This design was run with modified .lib files in place of the original ASAP7 PDK's. Gate delays, capacitances and power were changed (see the excerpt below), so these are not the results of the original ASAP7. The PDK's .lef, .gds and wire RC files are unchanged.

--- config.mk ---
export PLATFORM = asap7
export DESIGN_NAME = pipe_stage_reg_flat
export DESIGN_NICKNAME = d
export VERILOG_FILES = /design/src/rtl/pipe_stage_reg_pkg.sv /design/src/rtl/pipe_stage_reg_if.sv /design/src/rtl/pipe_stage_reg_stats.sv /design/src/rtl/pipe_stage_reg.sv /design/src/flat_wrapper.sv
export SDC_FILE = /design/constraint.sdc
export NUM_CORES = 1
export LEC_CHECK = 0
export BC_NLDM_LIB_FILES = /design/modified/asap7sc7p5t_AO_RVT_FF_nldm_211120.lib /design/modified/asap7sc7p5t_INVBUF_RVT_FF_nldm_220122.lib /design/modified/asap7sc7p5t_OA_RVT_FF_nldm_211120.lib /design/modified/asap7sc7p5t_SIMPLE_RVT_FF_nldm_211120.lib /design/modified/asap7sc7p5t_SEQ_RVT_FF_nldm_220123.lib
export BUFFER_PORTS_ARGS = -buffer_cell BUFx4_ASAP7_75t_R
export CAP_MARGIN = 20
export CORE_MARGIN = 1.2
export CORE_UTILIZATION = 26
export CORNER = BC
export CTS_CLUSTER_SIZE = 20
export DETAILED_ROUTE_END_ITERATION = 16
export GPL_TIMING_DRIVEN = 0
export PLACE_DENSITY = 0.45
export SLEW_MARGIN = 30
export SYNTH_ARGS = -nofsm -noshare
export SYNTH_HDL_FRONTEND = slang
export SYNTH_HIERARCHICAL = 1
export SYNTH_MINIMUM_KEEP_SIZE = 0
export SYNTH_SLANG_ARGS = --single-unit
--- constraint.sdc ---
# times in ps, capacitances in fF
create_clock -name Clk -period 782 [get_ports Clk]
set_clock_uncertainty 15 [all_clocks]
set_input_delay 195.5 -clock Clk [delete_from_list [all_inputs] [get_ports Clk]]
set_output_delay 195.5 -clock Clk [all_outputs]
set_load 0.5 [all_outputs]
--- src/rtl/pipe_stage_reg_pkg.sv ---
// Shared types and constants for the generic pipeline stage register (package pipe_pkg).
// Control-word field layout and data-lane indices used by the ID/EX, EX/MEM and MEM/WB instances.
package pipe_pkg;

    typedef enum logic [1:0] {
        EMPTY = 2'd0,
        ONE   = 2'd1,
        TWO   = 2'd2
    } pipe_state_e;

    localparam int unsigned DATA_W_DEF    = 32;
    localparam int unsigned NUM_LANES_DEF = 8;
    localparam int unsigned CTRL_W_DEF    = 24;
    localparam int unsigned CNT_W         = 32;

    localparam logic [CTRL_W_DEF-1:0] CTRL_BUBBLE_DEF = '0;

    // Control-word field widths (23 bits used, MSB is padding)
    localparam int unsigned REGDST_W   = 2;
    localparam int unsigned ALUOP_W    = 6;
    localparam int unsigned ALUSRC0_W  = 2;
    localparam int unsigned ALUSRC1_W  = 2;
    localparam int unsigned MUXSTORE_W = 2;
    localparam int unsigned BRANCH_W   = 1;
    localparam int unsigned MEMREAD_W  = 1;
    localparam int unsigned MEMWRITE_W = 1;
    localparam int unsigned JREG_W     = 1;
    localparam int unsigned REGWRITE_W = 1;
    localparam int unsigned MEMREG_W   = 2;
    localparam int unsigned MUXLOAD_W  = 2;

    localparam int unsigned REGDST_OFF   = 0;
    localparam int unsigned ALUOP_OFF    = REGDST_OFF   + REGDST_W;
    localparam int unsigned ALUSRC0_OFF  = ALUOP_OFF    + ALUOP_W;
    localparam int unsigned ALUSRC1_OFF  = ALUSRC0_OFF  + ALUSRC0_W;
    localparam int unsigned MUXSTORE_OFF = ALUSRC1_OFF  + ALUSRC1_W;
    localparam int unsigned BRANCH_OFF   = MUXSTORE_OFF + MUXSTORE_W;
    localparam int unsigned MEMREAD_OFF  = BRANCH_OFF   + BRANCH_W;
    localparam int unsigned MEMWRITE_OFF = MEMREAD_OFF  + MEMREAD_W;
    localparam int unsigned JREG_OFF     = MEMWRITE_OFF + MEMWRITE_W;
    localparam int unsigned REGWRITE_OFF = JREG_OFF     + JREG_W;
    localparam int unsigned MEMREG_OFF   = REGWRITE_OFF + REGWRITE_W;
    localparam int unsigned MUXLOAD_OFF  = MEMREG_OFF   + MEMREG_W;
    localparam int unsigned CTRL_USED_W  = MUXLOAD_OFF  + MUXLOAD_W;

    localparam int unsigned LANE_PC      = 0;
    localparam int unsigned LANE_RS      = 1;
    localparam int unsigned LANE_RT      = 2;
    localparam int unsigned LANE_ADDR_RS = 3;
    localparam int unsigned LANE_ADDR_RT = 4;
    localparam int unsigned LANE_RD      = 5;
    localparam int unsigned LANE_SEXT    = 6;
    localparam int unsigned LANE_ZEXT    = 7;

endpackage

--- src/rtl/pipe_stage_reg_if.sv ---
// Upstream/downstream valid-ready bus of one pipeline stage plus its flush input.
interface pipe_stage_reg_if #(
    parameter int unsigned DATA_W    = 32,
    parameter int unsigned NUM_LANES = 8,
    parameter int unsigned CTRL_W    = 24
);
    logic                          in_valid;
    logic                          in_ready;
    logic [CTRL_W-1:0]             in_ctrl;
    logic [NUM_LANES*DATA_W-1:0]   in_data;
    logic                          flush;
    logic                          out_valid;
    logic                          out_ready;
    logic [CTRL_W-1:0]             out_ctrl;
    logic [NUM_LANES*DATA_W-1:0]   out_data;

    modport slave (
        input  in_valid, in_ctrl, in_data, flush, out_ready,
        output in_ready, out_valid, out_ctrl, out_data
    );

    modport master (
        output in_valid, in_ctrl, in_data, flush, out_ready,
        input  in_ready, out_valid, out_ctrl, out_data
    );
endinterface

--- src/rtl/pipe_stage_reg_stats.sv ---
// Saturating stall/bubble/flush event counters for one pipeline stage (module pipe_stage_stats).
module pipe_stage_stats
    import pipe_pkg::*;
(
    input  logic             Clk,
    input  logic             Rst_n,
    input  logic             stall_i,
    input  logic             bubble_i,
    input  logic             flush_i,
    output logic [CNT_W-1:0] stall_cnt_o,
    output logic [CNT_W-1:0] bubble_cnt_o,
    output logic [CNT_W-1:0] flush_cnt_o
);
    logic [CNT_W-1:0] stall_q, bubble_q, flush_q;

    // Each counter sticks at all-ones instead of wrapping
    always_ff @(posedge Clk) begin
        if (!Rst_n) begin
            stall_q  <= '0;
            bubble_q <= '0;
            flush_q  <= '0;
        end else begin
            stall_q  <= stall_q  + CNT_W'(stall_i  && (stall_q  != '1));
            bubble_q <= bubble_q + CNT_W'(bubble_i && (bubble_q != '1));
            flush_q  <= flush_q  + CNT_W'(flush_i  && (flush_q  != '1));
        end
    end

    assign stall_cnt_o  = stall_q;
    assign bubble_cnt_o = bubble_q;
    assign flush_cnt_o  = flush_q;
endmodule

--- src/rtl/pipe_stage_reg.sv ---
// Flow-controlled pipeline stage register with 2-entry skid buffer and synchronous flush.
// Optional PIPE_STAGE_STATS_EN adds stall/bubble/flush counters.
module pipe_stage_reg
    import pipe_pkg::*;
#(
    parameter int unsigned DATA_W      = DATA_W_DEF,
    parameter int unsigned NUM_LANES   = NUM_LANES_DEF,
    parameter int unsigned CTRL_W      = CTRL_W_DEF,
    parameter logic [CTRL_W-1:0] CTRL_BUBBLE = CTRL_W'(CTRL_BUBBLE_DEF)
) (
    input  logic              Clk,
    input  logic              Rst_n,
    pipe_stage_reg_if.slave   bus
`ifdef PIPE_STAGE_STATS_EN
    ,
    output logic [CNT_W-1:0]  stall_cnt,
    output logic [CNT_W-1:0]  bubble_cnt,
    output logic [CNT_W-1:0]  flush_cnt
`endif
);
    localparam int unsigned BUS_W = NUM_LANES * DATA_W;

    pipe_state_e       state_q, state_d;
    logic [CTRL_W-1:0] ctrl_q, ctrl_d, skid_ctrl_q, skid_ctrl_d;
    logic [BUS_W-1:0]  data_q, data_d, skid_data_q, skid_data_d;
    logic              in_ready_q, in_ready_d;
    logic              acc, deq;

    always_ff @(posedge Clk) begin
        if (!Rst_n) begin
            state_q     <= EMPTY;
            ctrl_q      <= CTRL_BUBBLE;
            data_q      <= '0;
            skid_ctrl_q <= '0;
            skid_data_q <= '0;
            in_ready_q  <= 1'b0;
        end else begin
            state_q     <= state_d;
            ctrl_q      <= ctrl_d;
            data_q      <= data_d;
            skid_ctrl_q <= skid_ctrl_d;
            skid_data_q <= skid_data_d;
            in_ready_q  <= in_ready_d;
        end
    end

    // ctrl_q is the output control word itself, so it is loaded with the bubble on entering EMPTY
    always_comb begin
        state_d     = state_q;
        ctrl_d      = ctrl_q;
        data_d      = data_q;
        skid_ctrl_d = skid_ctrl_q;
        skid_data_d = skid_data_q;
        acc         = bus.in_valid && in_ready_q;
        deq         = (state_q != EMPTY) && bus.out_ready;

        if (bus.flush) begin
            state_d = EMPTY;
            ctrl_d  = CTRL_BUBBLE;
        end else begin
            unique case (state_q)
                EMPTY: begin
                    if (acc) begin
                        state_d = ONE;
                        ctrl_d  = bus.in_ctrl;
                        data_d  = bus.in_data;
                    end
                end
                ONE: begin
                    if (acc && !deq) begin
                        state_d     = TWO;
                        skid_ctrl_d = bus.in_ctrl;
                        skid_data_d = bus.in_data;
                    end else if (acc && deq) begin
                        ctrl_d = bus.in_ctrl;
                        data_d = bus.in_data;
                    end else if (deq) begin
                        state_d = EMPTY;
                        ctrl_d  = CTRL_BUBBLE;
                    end
                end
                TWO: begin
                    if (deq) begin
                        state_d = ONE;
                        ctrl_d  = skid_ctrl_q;
                        data_d  = skid_data_q;
                    end
                end
                default: begin
                    state_d = EMPTY;
                    ctrl_d  = CTRL_BUBBLE;
                end
            endcase
        end

        in_ready_d = (state_d != TWO);
    end

    assign bus.in_ready  = in_ready_q;
    assign bus.out_valid = (state_q != EMPTY);
    assign bus.out_ctrl  = ctrl_q;
    assign bus.out_data  = data_q;

`ifdef PIPE_STAGE_STATS_EN
    pipe_stage_stats u_stats (
        .Clk          (Clk),
        .Rst_n        (Rst_n),
        .stall_i      ((state_q != EMPTY) && !bus.out_ready),
        .bubble_i     (state_q == EMPTY),
        .flush_i      (bus.flush),
        .stall_cnt_o  (stall_cnt),
        .bubble_cnt_o (bubble_cnt),
        .flush_cnt_o  (flush_cnt)
    );
`endif
endmodule

--- src/flat_wrapper.sv ---
// flat-port wrapper written by rule: the top's interface ports become plain ports
module pipe_stage_reg_flat import pipe_pkg::*;
#(
    parameter int unsigned DATA_W      = DATA_W_DEF,
    parameter int unsigned NUM_LANES   = NUM_LANES_DEF,
    parameter int unsigned CTRL_W      = CTRL_W_DEF,
    parameter logic [CTRL_W-1:0] CTRL_BUBBLE = CTRL_W'(CTRL_BUBBLE_DEF)
)
  (Clk, Rst_n, bus_in_valid, bus_in_ctrl, bus_in_data, bus_flush, bus_out_ready, bus_in_ready, bus_out_valid, bus_out_ctrl, bus_out_data);
  pipe_stage_reg_if #(.DATA_W(DATA_W), .NUM_LANES(NUM_LANES), .CTRL_W(CTRL_W)) bus_i ();
  input  logic Clk;
  input  logic Rst_n;
  input wire logic [$bits(bus_i.in_valid)-1:0] bus_in_valid;
  input wire logic [$bits(bus_i.in_ctrl)-1:0] bus_in_ctrl;
  input wire logic [$bits(bus_i.in_data)-1:0] bus_in_data;
  input wire logic [$bits(bus_i.flush)-1:0] bus_flush;
  input wire logic [$bits(bus_i.out_ready)-1:0] bus_out_ready;
  output wire logic [$bits(bus_i.in_ready)-1:0] bus_in_ready;
  output wire logic [$bits(bus_i.out_valid)-1:0] bus_out_valid;
  output wire logic [$bits(bus_i.out_ctrl)-1:0] bus_out_ctrl;
  output wire logic [$bits(bus_i.out_data)-1:0] bus_out_data;
  assign bus_i.in_valid = bus_in_valid;
  assign bus_i.in_ctrl = bus_in_ctrl;
  assign bus_i.in_data = bus_in_data;
  assign bus_i.flush = bus_flush;
  assign bus_i.out_ready = bus_out_ready;
  assign bus_in_ready = bus_i.in_ready;
  assign bus_out_valid = bus_i.out_valid;
  assign bus_out_ctrl = bus_i.out_ctrl;
  assign bus_out_data = bus_i.out_data;
  pipe_stage_reg #(.DATA_W(DATA_W), .NUM_LANES(NUM_LANES), .CTRL_W(CTRL_W), .CTRL_BUBBLE(CTRL_BUBBLE)) u_core (.Clk(Clk), .Rst_n(Rst_n), .bus(bus_i));
endmodule
--- asap7_excerpts/config.mk ---
# Excerpt of asap7/config.mk
# A value set with ?= is a default, which the design's own settings replace.
export DONT_USE_CELLS          = *x1p*_ASAP7* *xp*_ASAP7*
export DONT_USE_CELLS          += SDF* ICG*
export IO_PLACER_H             ?= M4
export IO_PLACER_V             ?= M5
export PLACE_DENSITY ?= 0.60
export MIN_ROUTING_LAYER       ?= M2
export MIN_CLK_ROUTING_LAYER   ?= M4
export MAX_ROUTING_LAYER       ?= M7
--- asap7_excerpts/tech.lef ---
# Excerpt of asap7/lef/asap7_tech_1x_201209.lef
LAYER M2
  TYPE ROUTING ;
  DIRECTION HORIZONTAL ;
  WIDTH 0.018 ;
  PITCH 0.045 0.036 ;
END M2
LAYER M3
  TYPE ROUTING ;
  DIRECTION VERTICAL ;
  PITCH 0.036 ;
  WIDTH 0.018 ;
END M3
LAYER M4
  TYPE ROUTING ;
  DIRECTION HORIZONTAL ;
  PITCH 0.048 ;
  WIDTH 0.024 ;
END M4
LAYER M5
  TYPE ROUTING ;
  DIRECTION VERTICAL ;
  PITCH 0.048 ;
  WIDTH 0.024 ;
END M5
LAYER M6
  TYPE ROUTING ;
  DIRECTION HORIZONTAL ;
  PITCH 0.064 ;
  WIDTH 0.032 ;
END M6
LAYER M7
  TYPE ROUTING ;
  DIRECTION VERTICAL ;
  PITCH 0.064 ;
  WIDTH 0.032 ;
  TYPE ROUTING ;
  DIRECTION VERTICAL ;
END M7
# Excerpt of asap7/lef/asap7sc7p5t_28_R_1x_220121a.lef
SITE asap7sc7p5t
  CLASS CORE ;
  SIZE 0.054 BY 0.270 ;
END asap7sc7p5t
--- asap7_excerpts/setRC.tcl ---
# Excerpt of asap7/setRC.tcl
# kohm/um and fF/um, for estimates until the routed wires are extracted.
set_layer_rc -layer M2 -resistance 4.62311E-02 -capacitance 1.84542E-01
set_layer_rc -layer M3 -resistance 3.63251E-02 -capacitance 1.53955E-01
set_layer_rc -layer M4 -resistance 2.03083E-02 -capacitance 1.89434E-01
set_layer_rc -layer M5 -resistance 1.93005E-02 -capacitance 1.71593E-01
set_layer_rc -layer M6 -resistance 1.18619E-02 -capacitance 1.76146E-01
set_layer_rc -layer M7 -resistance 1.25311E-02 -capacitance 1.47030E-01
set_wire_rc -signal -resistance 3.23151E-02 -capacitance 1.73323E-01
set_wire_rc -clock -resistance 5.13971E-02 -capacitance 1.44549E-01
--- asap7_excerpts/modified/cells.lib ---
/* modified .lib: these are not the original PDK's values */
/* Excerpt of the modified library that the flow read. It holds, for a selection of cell families,
   the type with the most total area after synthesis of the first run. Some cells of the worst setup
   path after layout of the first run are included. Delay tables are given for some arcs of that
   path, cut to the rows and columns near its slews and loads. The other tables are samples, cut to
   their first index points. Units and nominal conditions, the same in each file, are given once.
   Everything else is left out. */
/* /design/modified/asap7sc7p5t_AO_RVT_FF_nldm_211120.lib (modified) */
library (asap7sc7p5t_AO_RVT_FF_nldm_211120) {
  delay_model : table_lookup;
  capacitive_load_unit (1,ff);
  leakage_power_unit : "1pW";
  time_unit : "1ps";
  voltage_unit : "1V";
  nom_voltage : 0.77;
  lu_table_template (delay_template_7x7_x1) {
    variable_1 : input_net_transition;
    variable_2 : total_output_net_capacitance;
  }
  cell (AO21x1_ASAP7_75t_R) {
    area : 0.08748;
    leakage_power () {
      value : 67.2524;
    }
    pin (Y) {
      direction : output;
      function : "(A1 * A2) + (B)";
      timing () {
        related_pin : "A1";
        timing_sense : positive_unate;
        timing_type : combinational;
        cell_rise (delay_template_7x7_x1) {
          index_1 ("5, 10");
          index_2 ("0.72, 1.44");
          values ( \
            "16.3663, 19.3855", \
            "17.5317, 20.5558" \
          );
        }
      }
    }
    pin (A1) {
      direction : input;
      capacitance : 0.657208;
      rise_capacitance : 0.657208;
      fall_capacitance : 0.648293;
    }
    pin (A2) {
      direction : input;
      capacitance : 0.672223;
      rise_capacitance : 0.672223;
      fall_capacitance : 0.672041;
    }
    pin (B) {
      direction : input;
      capacitance : 0.672531;
      rise_capacitance : 0.664427;
      fall_capacitance : 0.672531;
    }
  }
}
/* /design/modified/asap7sc7p5t_INVBUF_RVT_FF_nldm_220122.lib (modified) */
library (asap7sc7p5t_INVBUF_RVT_FF_nldm_211120) {
  lu_table_template (delay_template_7x7_x1) {
    variable_1 : input_net_transition;
    variable_2 : total_output_net_capacitance;
  }
  cell (BUFx2_ASAP7_75t_R) {
    area : 0.0729;
    leakage_power () {
      value : 89.588;
    }
    pin (Y) {
      direction : output;
      function : "A";
      timing () {
        related_pin : "A";
        timing_sense : positive_unate;
        timing_type : combinational;
        cell_fall (delay_template_7x7_x1) {
          index_1 ("10, 20, 40");
          index_2 ("2.88, 5.76, 11.52, 23.04");
          values ( \
            "23.6258, 28.8129, 38.3205, 56.7794", \
            "27.9198, 33.1106, 42.5604, 61.0091", \
            "34.6107, 39.9785, 49.5525, 68.0247" \
          );
        }
      }
    }
    pin (A) {
      direction : input;
      capacitance : 0.519338;
      rise_capacitance : 0.519338;
      fall_capacitance : 0.519035;
    }
  }
  cell (BUFx4_ASAP7_75t_R) {
    area : 0.10206;
    pin (Y) {
      direction : output;
      function : "A";
      timing () {
        related_pin : "A";
        timing_sense : positive_unate;
        timing_type : combinational;
        cell_rise (delay_template_7x7_x1) {
          index_1 ("20, 40");
          index_2 ("2.88, 5.76");
          values ( \
            "30.9749, 34.5987", \
            "38.07, 41.7521" \
          );
        }
      }
    }
    pin (A) {
      direction : input;
      capacitance : 0.523769;
      rise_capacitance : 0.523769;
      fall_capacitance : 0.52334;
    }
  }
  cell (INVx1_ASAP7_75t_R) {
    area : 0.04374;
    leakage_power () {
      value : 33.9208;
    }
    pin (Y) {
      direction : output;
      function : "!A";
      timing () {
        related_pin : "A";
        timing_sense : negative_unate;
        timing_type : combinational;
        cell_rise (delay_template_7x7_x1) {
          index_1 ("5, 10, 20");
          index_2 ("0.72, 1.44, 2.88");
          values ( \
            "7.97949, 11.0136, 16.9548", \
            "10.2503, 13.5972, 19.5117", \
            "13.4638, 17.9096, 24.9152" \
          );
        }
      }
    }
    pin (A) {
      direction : input;
      capacitance : 0.546973;
      rise_capacitance : 0.546942;
      fall_capacitance : 0.546973;
    }
  }
}
/* /design/modified/asap7sc7p5t_OA_RVT_FF_nldm_211120.lib (modified) */
library (asap7sc7p5t_OA_RVT_FF_nldm_211120) {
  lu_table_template (delay_template_7x7_x1) {
    variable_1 : input_net_transition;
    variable_2 : total_output_net_capacitance;
  }
  power_lut_template (power_template_7x7_x1) {
    variable_1 : input_transition_time;
    variable_2 : total_output_net_capacitance;
  }
  cell (OA211x2_ASAP7_75t_R) {
    area : 0.11664;
    leakage_power () {
      value : 142.831;
    }
    pin (Y) {
      direction : output;
      function : "(A1 * B * C) + (A2 * B * C)";
      timing () {
        related_pin : "A1";
        timing_sense : positive_unate;
        timing_type : combinational;
        cell_rise (delay_template_7x7_x1) {
          index_1 ("5, 10, 20");
          index_2 ("1.44, 2.88, 5.76");
          values ( \
            "24.7795, 28.4717, 34.5697", \
            "26.5967, 30.1664, 36.2938", \
            "30.0955, 33.7518, 39.8561" \
          );
        }
      }
      internal_power () {
        related_pin : "C";
        when : "(!A1 * A2 * B)";
        rise_power (power_template_7x7_x1) {
          index_1 ("5, 10");
          index_2 ("1.44, 2.88");
          values ( \
            "0.270896, 0.277977", \
            "0.268383, 0.275225" \
          );
        }
      }
    }
    pin (A1) {
      direction : input;
      capacitance : 0.427521;
      rise_capacitance : 0.423945;
      fall_capacitance : 0.427521;
    }
    pin (A2) {
      direction : input;
      capacitance : 0.450631;
      rise_capacitance : 0.450353;
      fall_capacitance : 0.450631;
    }
    pin (B) {
      direction : input;
      capacitance : 0.345243;
      rise_capacitance : 0.345243;
      fall_capacitance : 0.33993;
    }
    pin (C) {
      direction : input;
      capacitance : 0.353336;
      rise_capacitance : 0.353336;
      fall_capacitance : 0.346922;
    }
  }
}
/* /design/modified/asap7sc7p5t_SIMPLE_RVT_FF_nldm_211120.lib (modified) */
library (asap7sc7p5t_SIMPLE_RVT_FF_nldm_250407) {
  lu_table_template (delay_template_7x7) {
    variable_1 : input_net_transition;
    variable_2 : total_output_net_capacitance;
  }
  power_lut_template (power_template_7x7) {
    variable_1 : input_transition_time;
    variable_2 : total_output_net_capacitance;
  }
  cell (AND3x1_ASAP7_75t_R) {
    area : 0.08748;
    cell_leakage_power : 48.3617;
    leakage_power () {
      value : 48.3617;
    }
    pin (Y) {
      direction : output;
      function : "(A * B * C)";
      timing () {
        related_pin : "A";
        timing_sense : positive_unate;
        timing_type : combinational;
        cell_rise (delay_template_7x7) {
          index_1 ("5, 10, 20");
          index_2 ("0.72, 1.44, 2.88");
          values ( \
            "25.174, 29.2654, 36.2518", \
            "27.1809, 31.2496, 38.2251", \
            "31.1592, 35.2492, 42.2467" \
          );
        }
      }
    }
    pin (A) {
      direction : input;
      capacitance : 0.718654;
      rise_capacitance : 0.717664;
      fall_capacitance : 0.718654;
    }
    pin (B) {
      direction : input;
      capacitance : 0.673692;
      rise_capacitance : 0.673692;
      fall_capacitance : 0.661404;
    }
    pin (C) {
      direction : input;
      capacitance : 0.709959;
      rise_capacitance : 0.709959;
      fall_capacitance : 0.696826;
    }
  }
  cell (NAND2x1_ASAP7_75t_R) {
    area : 0.08748;
    cell_leakage_power : 83.9762;
    leakage_power () {
      value : 83.9762;
    }
    pin (Y) {
      direction : output;
      function : "(!A) + (!B)";
      timing () {
        related_pin : "A";
        timing_sense : negative_unate;
        timing_type : combinational;
        cell_rise (delay_template_7x7) {
          index_1 ("10, 20, 40");
          index_2 ("1.44, 2.88, 5.76");
          values ( \
            "12.2068, 16.3997, 24.6109", \
            "15.7193, 20.0775, 28.3035", \
            "20.9427, 26.6213, 35.8343" \
          );
        }
      }
      internal_power () {
        related_pin : "B";
        rise_power (power_template_7x7) {
          index_1 ("5, 10");
          index_2 ("0.72, 1.44, 2.88");
          values ( \
            "0.33151, 0.362447, 0.390755", \
            "0.302356, 0.329198, 0.360419" \
          );
        }
      }
    }
    pin (A) {
      direction : input;
      capacitance : 0.830815;
      rise_capacitance : 0.830815;
      fall_capacitance : 0.804889;
    }
    pin (B) {
      direction : input;
      capacitance : 0.832023;
      rise_capacitance : 0.830784;
      fall_capacitance : 0.832023;
    }
  }
  cell (NOR2x1_ASAP7_75t_R) {
    area : 0.08748;
    cell_leakage_power : 60.0935;
    leakage_power () {
      value : 60.0935;
    }
    pin (Y) {
      direction : output;
      function : "(!A * !B)";
      timing () {
        related_pin : "A";
        timing_sense : negative_unate;
        timing_type : combinational;
        cell_rise (delay_template_7x7) {
          index_1 ("5, 10");
          index_2 ("0.72, 1.44, 2.88");
          values ( \
            "8.92376, 11.4083, 16.2677", \
            "10.5267, 13.0905, 17.9742" \
          );
        }
      }
    }
    pin (A) {
      direction : input;
      capacitance : 1.18749;
      rise_capacitance : 1.1475;
      fall_capacitance : 1.18749;
    }
    pin (B) {
      direction : input;
      capacitance : 1.20357;
      rise_capacitance : 1.20357;
      fall_capacitance : 1.20143;
    }
  }
  cell (OR3x1_ASAP7_75t_R) {
    area : 0.08748;
    cell_leakage_power : 65.526;
    leakage_power () {
      value : 65.526;
    }
    pin (Y) {
      direction : output;
      function : "(A) + (B) + (C)";
      timing () {
        related_pin : "A";
        timing_sense : positive_unate;
        timing_type : combinational;
        cell_rise (delay_template_7x7) {
          index_1 ("5, 10");
          index_2 ("0.72, 1.44, 2.88");
          values ( \
            "12.6816, 15.3239, 20.2766", \
            "14.4681, 17.1138, 22.0759" \
          );
        }
      }
    }
    pin (A) {
      direction : input;
      capacitance : 0.712528;
      rise_capacitance : 0.712528;
      fall_capacitance : 0.711189;
    }
    pin (B) {
      direction : input;
      capacitance : 0.668374;
      rise_capacitance : 0.655591;
      fall_capacitance : 0.668374;
    }
    pin (C) {
      direction : input;
      capacitance : 0.704432;
      rise_capacitance : 0.690148;
      fall_capacitance : 0.704432;
    }
  }
}
/* /design/modified/asap7sc7p5t_SEQ_RVT_FF_nldm_220123.lib (modified) */
library (asap7sc7p5t_SEQ_RVT_FF_nldm_220123) {
  lu_table_template (delay_template_7x7) {
    variable_1 : input_net_transition;
    variable_2 : total_output_net_capacitance;
  }
  power_lut_template (passive_power_template_7x1) {
    variable_1 : input_transition_time;
  }
  cell (DFFHQNx1_ASAP7_75t_R) {
    area : 0.2916;
    leakage_power () {
      value : 188.373;
    }
    pin (QN) {
      direction : output;
      function : "IQN";
      timing () {
        related_pin : "CLK";
        timing_sense : non_unate;
        timing_type : rising_edge;
        cell_fall (delay_template_7x7) {
          index_1 ("10, 20");
          index_2 ("0.72, 1.44");
          values ( \
            "45.2196, 50.0049", \
            "48.8577, 53.6444" \
          );
        }
      }
    }
    pin (CLK) {
      direction : input;
      capacitance : 0.454149;
      rise_capacitance : 0.450181;
      fall_capacitance : 0.454149;
      internal_power () {
        when : "(!D * !QN)";
        fall_power (passive_power_template_7x1) {
          index_1 ("5, 10, 20");
          values ( \
            "1.02921, 1.0209, 1.01351" \
          );
        }
      }
    }
    pin (D) {
      direction : input;
      capacitance : 0.540574;
      rise_capacitance : 0.540574;
      fall_capacitance : 0.538753;
    }
    ff (IQN,IQNN) {
      clocked_on : "CLK";
      next_state : "!D";
    }
  }
}
The following results are with the modified .lib, not the original.
; ---- Yosys cells after proc, flatten, opt, wreduce, memory -nomap -nowiden
; Index checks and enable logic that the tools add are counted.
[classes]
n_reduce_logical = 12
n_bitwise = 2
eq_ne = 8
muxes = 18
[ops]
columns = op, count
row1 = $mux W256, 4
row2 = $pmux W256 S3, 1
row3 = $mux W24, 5
row4 = $pmux W24 S3, 1
row5 = $mux W2, 6
row6 = $ne A2 B1 Y1 const B, 3
row7 = $pmux W2 S3, 1
row8 = $reduce_and A6 Y1, 1
row9 = $logic_and A1 B1 Y1, 4
row10 = $ne A2 B2 Y1 const B, 2
row11 = $reduce_and A4 Y1, 1
row12 = $ne A3 B1 Y1 const B, 1
row13 = $reduce_and A3 Y1, 1
row14 = $reduce_bool A3 Y1, 1
row15 = $eq A2 B1 Y1 const B, 1
row16 = $eq A2 B2 Y1 const B, 1
row17 = $logic_not A2 Y1, 1
row18 = $not A1 Y1, 2
row19 = $reduce_bool A2 Y1, 1
row20 = $reduce_or A2 Y1, 1
row21 = $logic_not A1 Y1, 1
[totals]
input_bits = 285
output_inout_bits = 282
wordCells = 46
reg_bits = 563

; ---- Logic depth before layout (Yosys ltp)
; Gate-level depths: netlist of the first run.
[depth]
word_depth = 8
mapped_depth = 9

; ---- Worst setup path before layout of the first run
; Ideal clock, no wire load.
[synth_timing]
path_kind = input-to-reg
from = input bus_flush
to = register u_core.skid_data_q[160]
path_stages = 9
setup_slack_ps = 344.2
required_ps = 746.8
setup_ps = 20.2
arrival_ps = 402.6
cell_sequence = BUFx6f OR3x1 OR4x1 BUFx6f BUFx12f BUFx6f NAND2x1 OA211x2 BUFx2
[synth_via]
elab_chain_len = 2
[synth_lines]
columns = item, line
row1 = start: declaration, flat_wrapper.sv:16  ; input wire logic [$bits(bus_i.flush)-1:0] bus_flush;
row2 = $not A1 Y1 (no source line), n/a
row3 = $reduce_and A3 Y1 (no source line), n/a
row4 = end signal: assignment, pipe_stage_reg.sv:42  ; skid_data_q <= skid_data_d;
row5 = end: declaration, pipe_stage_reg.sv:25  ; logic [BUS_W-1:0] data_q, data_d, skid_data_q, skid_data_d;
; Every way passes these cells.
; A chain may end at the register's enable or synchronous reset.

; ---- Worst setup path in the final report of the first run
[layout_timing]
from = register u_core.state_q[1]
to = output bus_out_valid
[layout_via]
elab_chain_len = 1
[layout_lines]
columns = item, line
row1 = start: declaration, pipe_stage_reg.sv:23  ; pipe_state_e state_q, state_d;
row2 = start signal: assignment, pipe_stage_reg.sv:38  ; state_q <= state_d;
row3 = $reduce_bool A2 Y1, pipe_stage_reg.sv:100  ; assign bus.out_valid = (state_q != EMPTY);
row4 = end: declaration, flat_wrapper.sv:19  ; output wire logic [$bits(bus_i.out_valid)-1:0] bus_out_valid;
; Every way passes these cells.

; ---- Cells and area after synthesis of the first run, for the excerpt's cell types
[synth_cell_usage]
columns = cell_type, count, area_um2
row1 = DFFHQNx1, 563, 164.171
row2 = OA211x2, 543, 63.336
row3 = NAND2x1, 561, 49.076
row4 = BUFx2, 362, 26.390
row5 = AO21x1, 267, 23.357
row6 = AND3x1, 258, 22.570
row7 = INVx1, 287, 12.553
row8 = OR3x1, 4, 0.350
row9 = NOR2x1, 3, 0.262
row10 = other types (13), 274, 29.262
row11 = total, 3122, 391.327

; ---- Cell delays on the worst setup path of the routed design of the first run
; Loads are pin plus wire capacitance. Wire resistance can move a delay away from a plain table lookup.
[layout_path_start]
path_kind = reg-to-output
launch_clk_at_ps = 102.9
[layout_path_arcs]
columns = cell_type, pins, edges, wire_delay_in_ps, input_transition_ps, load_fF, arc_delay_ps
row1 = DFFHQNx1, CLK to QN, rise to fall, 0.0, 16.5, 1.19, 50.6
row2 = BUFx2, A to Y, fall to fall, 0.1, 21.0, 8.71, 37.4
row3 = NAND2x1, A to Y, fall to rise, 1.4, 36.4, 2.41, 23.6
row4 = BUFx4, A to Y, rise to rise, 0.3, 27.2, 0.90, 31.0
[layout_capture]
arrival_ps = 247.4
required_ps = 571.5
setup_slack_ps = 324.1

The following results are with the modified .lib, not the original.
==> results of run 1 <==
metal layers:
layer	share of wire, %	track usage [%]
M5	6.7	3.51
M3	45	16.3
M4	7.5	3.17
M7	0	0
M2	41	19.5
M6	0.047	0.0397
registers in the layout, summed over array words and instances (netlist names):
signal               count
u_core/bus.in_ready      1
u_core/bus.out_ctrl     24
u_core/bus.out_data    256
u_core/skid_ctrl_q      24
u_core/skid_data_q     256
u_core/state_q           2
where the power goes:
part	switching (mW)	internal [mW]
logic	0.107	0.160
registers	0.00688	1.57
clock network	0.391	0.561
total	0.505	2.29
layout make-up:
| type | count | share of cell area (%) |
|---|---|---|
| Multi-Input combinational cell | 1709 | 35.2 |
| Sequential cell | 563 | 34.5 |
| Timing Repair Buffer | 565 | 12.1 |
| Buffer | 563 | 9.98 |
| Clock buffer | 59 | 3.16 |
| Inverter | 287 | 2.64 |
| Tap cell | 358 | 2.20 |
| Clock inverter | 6 | 0.215 |
cells by family after synthesis:
kind of cell,synth area share (%)
DFF,42.0
and+or+nand+nor,19.1
AOI/OAI and AO/OA,23.7
buffers and inverters,15.3
worst max path at each step:
stage                                 start  cells after the start  slack (ps)                                     to
2_1_floorplan                     bus_flush                      9         344   u_core/skid_data_q[160]$_SDFFE_PN0P_
3_3_place_gp                   bus_in_valid                      8         287  u_core/bus.out_data[187]$_SDFFE_PN0P_
3_5_place_dp                   bus_in_valid                      8         288  u_core/bus.out_data[185]$_SDFFE_PN0P_
4_1_cts        u_core/state_q[1]$_SDFF_PN0_                      3         309                          bus_out_valid
5_1_grt        u_core/state_q[1]$_SDFF_PN0_                      3         307                          bus_out_valid
6_report       u_core/state_q[1]$_SDFF_PN0_                      3         324                          bus_out_valid
worst max-delay path, delay by kind of cell, from the launching register on:
kind / cells / cell delay (ps)
buf+inv: 2 / 68
flops: 1 / 51
simple gates: 1 / 24
cells in the final DEF (no fill, tap or decap):
master,netlist,final
AND2x2,20,20
AND2x4,1,1
AND3x1,258,258
AO21x1,267,267
AO21x2,1,1
AO22x1,7,7
AOI21x1,1,1
BUFx12,0,2
BUFx12f,2,2
BUFx16f,0,35
BUFx2,362,367
BUFx3,140,140
BUFx4,0,565
BUFx4f,11,11
BUFx6f,48,48
BUFx8,0,17
CKINVDCx5p33,0,1
CKINVDCx8,0,1
DFFHQNx1,563,563
INVx1,287,287
INVx3,0,1
INVx5,0,3
NAND2x1,561,561
NOR2x1,3,3
NOR2x2,1,1
OA211x2,543,543
OA21x2,22,22
OAI22x1,17,17
OR3x1,4,4
OR4x1,3,3
==> metrics.yaml, run 1 <==
final-hold-violation-count: 0
avgRoutedWirePerCell_microns: 3.09
drc: 0
drv_slew: 0
reg2reg_depth: 7
dr.pass1.iters: 5
holdBufCountCts: 0
powerDensity_nw_per_um2: 5880
path_cells: "BUFx2 > NAND2x1 > BUFx4"
fin_hold_ws_ps: 51.6
cts-root-buf: "BUFx8"
p_total_mw: 2.80
cp-start-kind: "flip-flop"
gp_congestion: 0.569
clkLatencyLatePin_ps: 103
critPathCaptureType: "output port"
nNetsFinal: 4011
yosysMostFrequentCell: "DFFHQNx1"
ys_types: 22
synth_cells: 3122
drive_gt1_share_pct: 47.5
crit_fanout: 10
r2r_start: "u_core/state_q[1]$_SDFF_PN0_"
port_buffers: 565
core_sq_um: 1490
fill_cells: 7228
synth_top_area_share_pct: 42.0
post-dp-hpwl_mm: 9.43
critical_path_arrival_ps: 247
ant_nets: 0
crit_type: "flip-flop to output port"
netlist_top_cells_count: "DFFHQNx1 (563), NAND2x1 (561), OA211x2 (543), BUFx2 (362), INVx1 (287)"
final_util_pct: 31.8
grt.overflow.total: 0
max_clock_freq_mhz: 2180
area_delta_synth_final_pct: 21.5
p_leak_nw: 387
slew_headroom_pct: 76.9
cts_setup_buffers: 0
cts_made_buffers: 37
setup-violations-final: 0
ios: 567
die_area_sq_um: 1700
fp.dieH_microns: 41.2
cts_tree: "done"
ys_ff_latch: 563
hold_path.class: "flip-flop to flip-flop"
dr_wl_m4_microns: 951
crit_path_top_delay_cell: "DFFHQNx1"
syn_avg_cell_area_sq_um: 0.125
r2r_setup_slack_ps: 436
tightest_slew_ps: 74.0
synth_warnings: 33
rsz0062_at_grt: "no"
grt_pass1_vias: 26600
start_util_pct: 26.2
seq_area_frac_synth_pct: 42.0
synth_nets: 3407
drv_cap: 0
grt_max_degree: 21
setup_ws_ps: 324
clk_pin_slew_ps: 16
slowest_delay_ps: 51
outcome: "complete, no violations"
clock-sinks: 563
ctsResizeCount: 0
crit_required_ps: 572
layout.cells.non_filler: 4110
fp-row-count: 143
multi_input_area_sq_um: 167
n_antenna_cell: 0
dr_wl_m3_mm: 5.66
synthArstFlopShare_pct: 0
hold_depth: 2
wl_m2_mm: 5.23
holdPathEnd: "u_core/bus.out_ctrl[19]$_SDFFE_PP0P_"
ir_worst_vdd_v: 0.00252
min_period_ps: 458
grt_usage_pct: 8.63
synth_area_leaders: "DFFHQNx1 (42%), OA211x2 (16%), NAND2x1 (13%)"
dp_slack_ps: 288
vias: 28900
place_area_sq_um: 459
post-route-period-util_pct: 58.6
finalSetupTns_ps: 0
avgViaCountPerCell: 7.03
syn_area_sq_um: 391
totalWireLength_mm: 12.7
clockBufferDepth: 3
die_w_microns: 41.2
reg2reg_to: "u_core/bus.out_data[99]$_SDFFE_PN0P_"
synth_top_area_cell: "DFFHQNx1"
postLayoutCellArea_sq_um: 475
dpl.cell_count: 4045
h-tree-depth: 2
synthFlopType: "DFFHQNx1"
seqCellArea_sq_um: 164
hold_start: "u_core/bus.out_ctrl[19]$_SDFFE_PP0P_"
drt_iter0_drc: 715
grt_pass1_wl_mm: 17.7
No activity file was read; power rests on OpenSTA's default activity.
==> run 2: changes to the inputs <==
ABC_AREA = 1   (was default)
PLACE_DENSITY = 0.46   (was 0.45)
clock period = 375 ps   (was 782 ps; I/O delays follow)
The following results are with the modified .lib, not the original.
==> metrics.yaml, run 2 <==
setup-violations-final: 0
grt.overflow.total: 0
p_total_mw: 6.57
netlist_top_cells_count: "NAND2x1 (927), INVx1 (576), DFFHQNx1 (563), AOI21x1 (553), NAND3x1 (305)"
path_buf_inv: 2
area_delta_synth_final_pct: 22.9
seqCellArea_sq_um: 164
fp.dieH_microns: 45.3
postLayoutCellArea_sq_um: 589
ys_ff_latch: 563
critPathCaptureType: "output port"
grt_usage_pct: 7.81
powerDensity_nw_per_um2: 11200
cts_made_buffers: 38
ctsResizeCount: 0
drc: 0
die_area_sq_um: 2060
grt_pass1_vias: 30600
sw_frac_of_total_pct: 19.5
grt_max_degree: 21
synthFlopType: "DFFHQNx1"
dr.pass1.iters: 4
synth_warnings: 33
ys_types: 21
cts-root-buf: "BUFx16f"
tightest_slew_ps: 103
slew_headroom_pct: 68.0
vias: 31600
synthArstFlopShare_pct: 0
h-tree-depth: 2
ant_nets: 0
p_leak_nw: 448
nNetsFinal: 4872
drv_slew: 0
rsz0062_at_grt: "no"
synth_cells: 3713
outcome: "complete, no violations"
clockBufferDepth: 3
p_comb_share_pct: 12.4
holdBufCountCts: 268
crit_family: "buffers and inverters"
syn_area_sq_um: 480
path_cells: "BUFx6f > NAND2x2 > BUFx4"
grt_pass1_wl_mm: 19.6
hold_depth: 3
final_cell_mix: "NAND2x1 (927), INVx1 (576), BUFx4 (566), DFFHQNx1 (563), AOI21x1 (553)"
clock-sinks: 563
crit_required_ps: 266
ios: 567
r2r_start: "u_core/state_q[1]$_SDFF_PN0_"
port_buffers: 566
slowest_delay_ps: 51
fp-row-count: 158
reg2reg_depth: 10
crit_path_top_delay_cell: "DFFHQNx1"
fill_cells: 8683
synth_area_leaders: "DFFHQNx1 (34%), NAND2x1 (17%), AOI21x1 (13%)"
post-dp-hpwl_mm: 10.4
drt_iter0_drc: 255
synth_top_area_cell: "DFFHQNx1"
avgRoutedWirePerCell_microns: 2.70
yosysMostFrequentCell: "NAND2x1"
post-route-period-util_pct: 89.0
crit_type: "flip-flop to output port"
max_clock_freq_mhz: 3000
gp_congestion: 0.554
r2r_setup_slack_ps: 46
drv_cap: 0
avgViaCountPerCell: 6.31
layout_commonest_cell: "NAND2x1"
hold_start: "bus_in_data[184]"
reg2reg_to: "u_core/bus.out_data[108]$_SDFFE_PN0P_"
critical_path_arrival_ps: 225
core_sq_um: 1830
holdPathEnd: "u_core/skid_data_q[184]$_SDFFE_PN0P_"
syn_avg_cell_area_sq_um: 0.129
p_int_mw: 5.29
seqPwrFrac_pct: 49.9
drive_gt1_share_pct: 30.3
crit_fanout: 5
place_area_sq_um: 549
hold_path.class: "input port to flip-flop"
final-hold-violation-count: 0
final_util_pct: 32.2
synth_top_area_share_pct: 34.2
pwr-share-clk_pct: 37.7
p_switching_mw: 1.28
ir_worst_vdd_v: 0.00628
totalWireLength_mm: 13.6
cp-start-kind: "flip-flop"
clk_pin_slew_ps: 17
cts_setup_buffers: 0
min_period_ps: 334
n_antenna_cell: 0
seq_area_frac_synth_pct: 34.2
die_w_microns: 45.3
synth_nets: 3998
clkLatencyLatePin_ps: 95
multi_input_area_sq_um: 259
start_util_pct: 26.2
cts_tree: "done"
-- run 2: cell count changes after synthesis, sizes merged, moves of 20 or more --
cell   delta
AND2     -20
OA21     -22
AND3    -258
OAI21   +266
NAND3   +306
INV     +298
NAND2   +576
AO21    -266
NOR2     +21
AOI21   +552
BUF     -290
OA211   -543
-- run 2: power groups by stage --
| stage | logic [mW] | clock network (mW) | registers (mW) |
|---|---|---|---|
| after CTS | 0.835 | 2.53 | 3.28 |
| after detailed placement | 0.764 | 0 | 3.39 |
| after global placement | 0.764 | 0 | 3.39 |
| after global routing | 0.865 | 2.60 | 3.27 |
| after floorplan | 0.472 | 0 | 3.39 |
| final | 0.818 | 2.48 | 3.28 |
-- run 2: per-stage QoR --
| step | setup TNS [ps] | instances | setup slack [ps] | hold slack (ps) |
|---|---|---|---|---|
| after global routing | 0 | 5011 | 23.4 | 4.87 |
| final | 0 | 5011 | 41.3 | 17.3 |
| after CTS | 0 | 5011 | 22.6 | 0.0157 |
| after floorplan | 0 | 3713 | 91.5 | 48.0 |
| after global placement | -1708 | 4675 | -16.3 | 49.2 |
| after detailed placement | -1859 | 4675 | -17.1 | 49.3 |
-- run 2: logic make-up after synthesis --
kind of cell           count (synthesis)  share of synthesized area [%]
AND/OR/NAND/NOR                     1471                           34.1
buffers and inverters                858                           11.7
AO/OA/AOI/OAI                        821                           20.0
flip-flops                           563                           34.2
-- run 2: how the worst max path moves through the flow --
stage	start	to	slack (ps)	cells past startpoint
final	u_core/state_q[0]$_SDFF_PN0_	bus_out_valid	41	3
after global routing	u_core/state_q[1]$_SDFF_PN0_	u_core/bus.out_data[87]$_SDFFE_PN0P_	23	10
after CTS	u_core/state_q[0]$_SDFF_PN0_	bus_out_valid	23	3
after detailed placement	bus_flush	u_core/skid_data_q[139]$_SDFFE_PN0P_	-17	7
after global placement	bus_flush	u_core/skid_data_q[91]$_SDFFE_PN0P_	-16	7
after floorplan	bus_out_ready	u_core/bus.out_data[115]$_SDFFE_PN0P_	92	8
-- run 2: layout make-up --
cell class | instances | area share [%]
flip-flops and latches | 563 | 27.9
clock inverters | 11 | 0.193
inverters | 585 | 4.37
multi-input cells | 2292 | 44.0
clock buffers | 57 | 3.33
plain buffers | 273 | 5.13
repair buffers | 834 | 13.1
well taps | 396 | 1.96
-- run 2: tightest hold or removal path, stage by stage --
cell     delay (ps)
BUFx4            24
NAND3x1          13
AOI21x1          10
-- run 2: metal layers --
| metal | global-route usage, % | vias to the layer above | wire (microns) |
|---|---|---|---|
| M1 | - | 13200 | - |
| M2 | 18.1 | 17000 | 5720 |
| M3 | 14.9 | 1040 | 6170 |
| M4 | 2.79 | 412 | 975 |
| M5 | 2.44 | 2 | 680 |
| M6 | 0 | 2 | 0 |
| M7 | 0 | - | 0 |
==> run 3: changes to the inputs <==
MAX_ROUTING_LAYER = M5   (was default)
clock period = 305 ps   (was 375 ps; I/O delays follow)
The following results are with the modified .lib, not the original.
==> metrics.yaml, run 3 (synthesis gave the netlist of run 2 again) <==
endpoint: "u_core/bus.out_data[89]$_SDFFE_PN0P_"
n_antenna_cell: 0
grt_max_degree: 21
post-dp-hpwl_mm: 10.4
crit_type: "flip-flop to flip-flop"
gp_congestion: 0.604
ant_nets: 0
die_area_sq_um: 2060
start_util_pct: 26.2
max_clock_freq_mhz: 3160
setup-violations-final: 118
die_w_microns: 45.3
nNetsFinal: 5211
final-hold-violation-count: 0
crit_fanout: 7
critical_path_arrival_ps: 376
avgViaCountPerCell: 6.22
final_cell_mix: "NAND2x1 (924), BUFx2 (639), BUFx4 (565), DFFHQNx1 (563), AOI21x1 (553)"
grt.overflow.total: 0
drv_slew: 0
grt_pass1_wl_mm: 20.4
clkLatencyLatePin_ps: 95
clock-sinks: 563
critPathCaptureType: "flip-flop"
path_depth: 13
cts_tree: "done"
drc: 0
violations: "setup timing"
totalWireLength_mm: 14.1
slew_headroom_pct: 74.7
dp_slack_ps: -69.7
dr_wl_m4_microns: 934
cts_made_buffers: 38
core_sq_um: 1830
clk_pin_slew_ps: 17
drv_cap: 0
cp-start-kind: "flip-flop"
fp-row-count: 158
outcome: "complete, but fails checks"
min_period_ps: 317
tightest_slew_ps: 81.1
r2r_start: "u_core/state_q[1]$_SDFF_PN0_"
dr.pass1.iters: 3
grt_usage_pct: 10.5
finalSetupTns_ps: -582
drive_gt1_share_pct: 37.4
port_buffers: 566
r2r_setup_slack_ps: -12
reg2reg_depth: 13
slowest_delay_ps: 51
cts-root-buf: "BUFx16f"
rsz0062_at_grt: "yes"
powerDensity_nw_per_um2: 13000
final_util_pct: 34.4
grt_pass1_vias: 32200
drt_iter0_drc: 254
crit_path_top_delay_cell: "DFFHQNx1"
h-tree-depth: 2
ir_worst_vdd_v: 0.00778
place_area_sq_um: 549
path_buf_inv: 7
path_cells: "BUFx6f > BUFx6f > NAND2x2 > NAND2x2 > NAND2x2 > INVx3 > NAND2x2 > BUFx6f > BUFx12f > BUFx12f > BUFx12f > NAND2x2 > AOI21x1"
post-route-period-util_pct: 104
crit_path_frequent_cell: "NAND2x2"
hold_path.class: "input port to flip-flop"
crit_family: "buffers and inverters"
p_leak_nw: 504
area_delta_synth_final_pct: 31.3
reg2reg_to: "u_core/bus.out_data[89]$_SDFFE_PN0P_"
dr_wl_m3_mm: 6.59
crit_start: "u_core/state_q[1]$_SDFF_PN0_"
clockBufferDepth: 3
ios: 567
avgRoutedWirePerCell_microns: 2.64
p_total_mw: 8.22
wl_m2_mm: 5.97
setup_ws_ps: -11.8
vias: 33300
postLayoutCellArea_sq_um: 630
fp.dieH_microns: 45.3
crit_required_ps: 364
layout_commonest_cell: "NAND2x1"
## run 3: cell count changes in the layout (fill, tap and decap cells not counted), sizes merged
cell  previous run  this run
BUF           1164      1503
## run 3: metal layers
layer	GRT usage [%]	share of wire [%]	up-vias
M1	-	-	13900
M2	18.7	42	17900
M3	15.9	47	1113
M4	2.55	6.6	417
M5	2.37	4.6	0
M6	-	0	0
M7	-	0	-
## run 3: timing repair
item,in CTS,in global routing
setup buffers,36,33
gates cloned,8,25
setup endpoints to repair,540,262
resized for setup,220,161
pin swaps,4,48
hold endpoints to repair,545,0
hold buffers,511,0
## run 3: layout make-up
type / count / area, sq um
plain buffers: 267 / 35.5
clock buffers: 57 / 19.6
clock inverters: 11 / 1.14
fillers: 8893 / 1200
inverters: 585 / 27.5
multi-input cells: 2292 / 260
flip-flops and latches: 563 / 164
well taps: 396 / 11.5
repair buffers: 1179 / 111
## run 3: through the flow
stage	std cells	hold WS [ps]
after floorplan	3713	48.0
after global placement	4675	49.2
after detailed placement	4675	49.3
after CTS	5298	0.0127
after global routing	5350	5.07
final	5350	15.7
## run 3: where the power goes
group / internal [mW] / switching (mW) / leakage [nW]
Combinational: 0.584 / 0.549 / 367
Clock: 2.01 / 1.05 / 21.3
Sequential: 4.02 / 0.0165 / 116
## run 3: worst min-delay path, delay by kind of cell
kind	cells	cell delay, ps
simple gates	1	13
compound gates	1	10
buf+inv	2	43
## run 3: worst min path at each step
| stage | cells after the start | endpoint | startpoint |
|---|---|---|---|
| after floorplan | 3 | u_core/bus.out_data[215]$_SDFFE_PN0P_ | u_core/bus.out_data[215]$_SDFFE_PN0P_ |
| after detailed placement | 3 | u_core/bus.out_data[242]$_SDFFE_PN0P_ | u_core/bus.out_data[242]$_SDFFE_PN0P_ |
| after global routing | 4 | u_core/skid_data_q[175]$_SDFFE_PN0P_ | bus_in_data[175] |
| final | 4 | u_core/skid_data_q[151]$_SDFFE_PN0P_ | bus_in_data[151] |
| after global placement | 3 | u_core/bus.out_data[236]$_SDFFE_PN0P_ | u_core/bus.out_data[236]$_SDFFE_PN0P_ |
| after CTS | 4 | u_core/skid_data_q[1]$_SDFFE_PN0P_ | bus_in_data[1] |
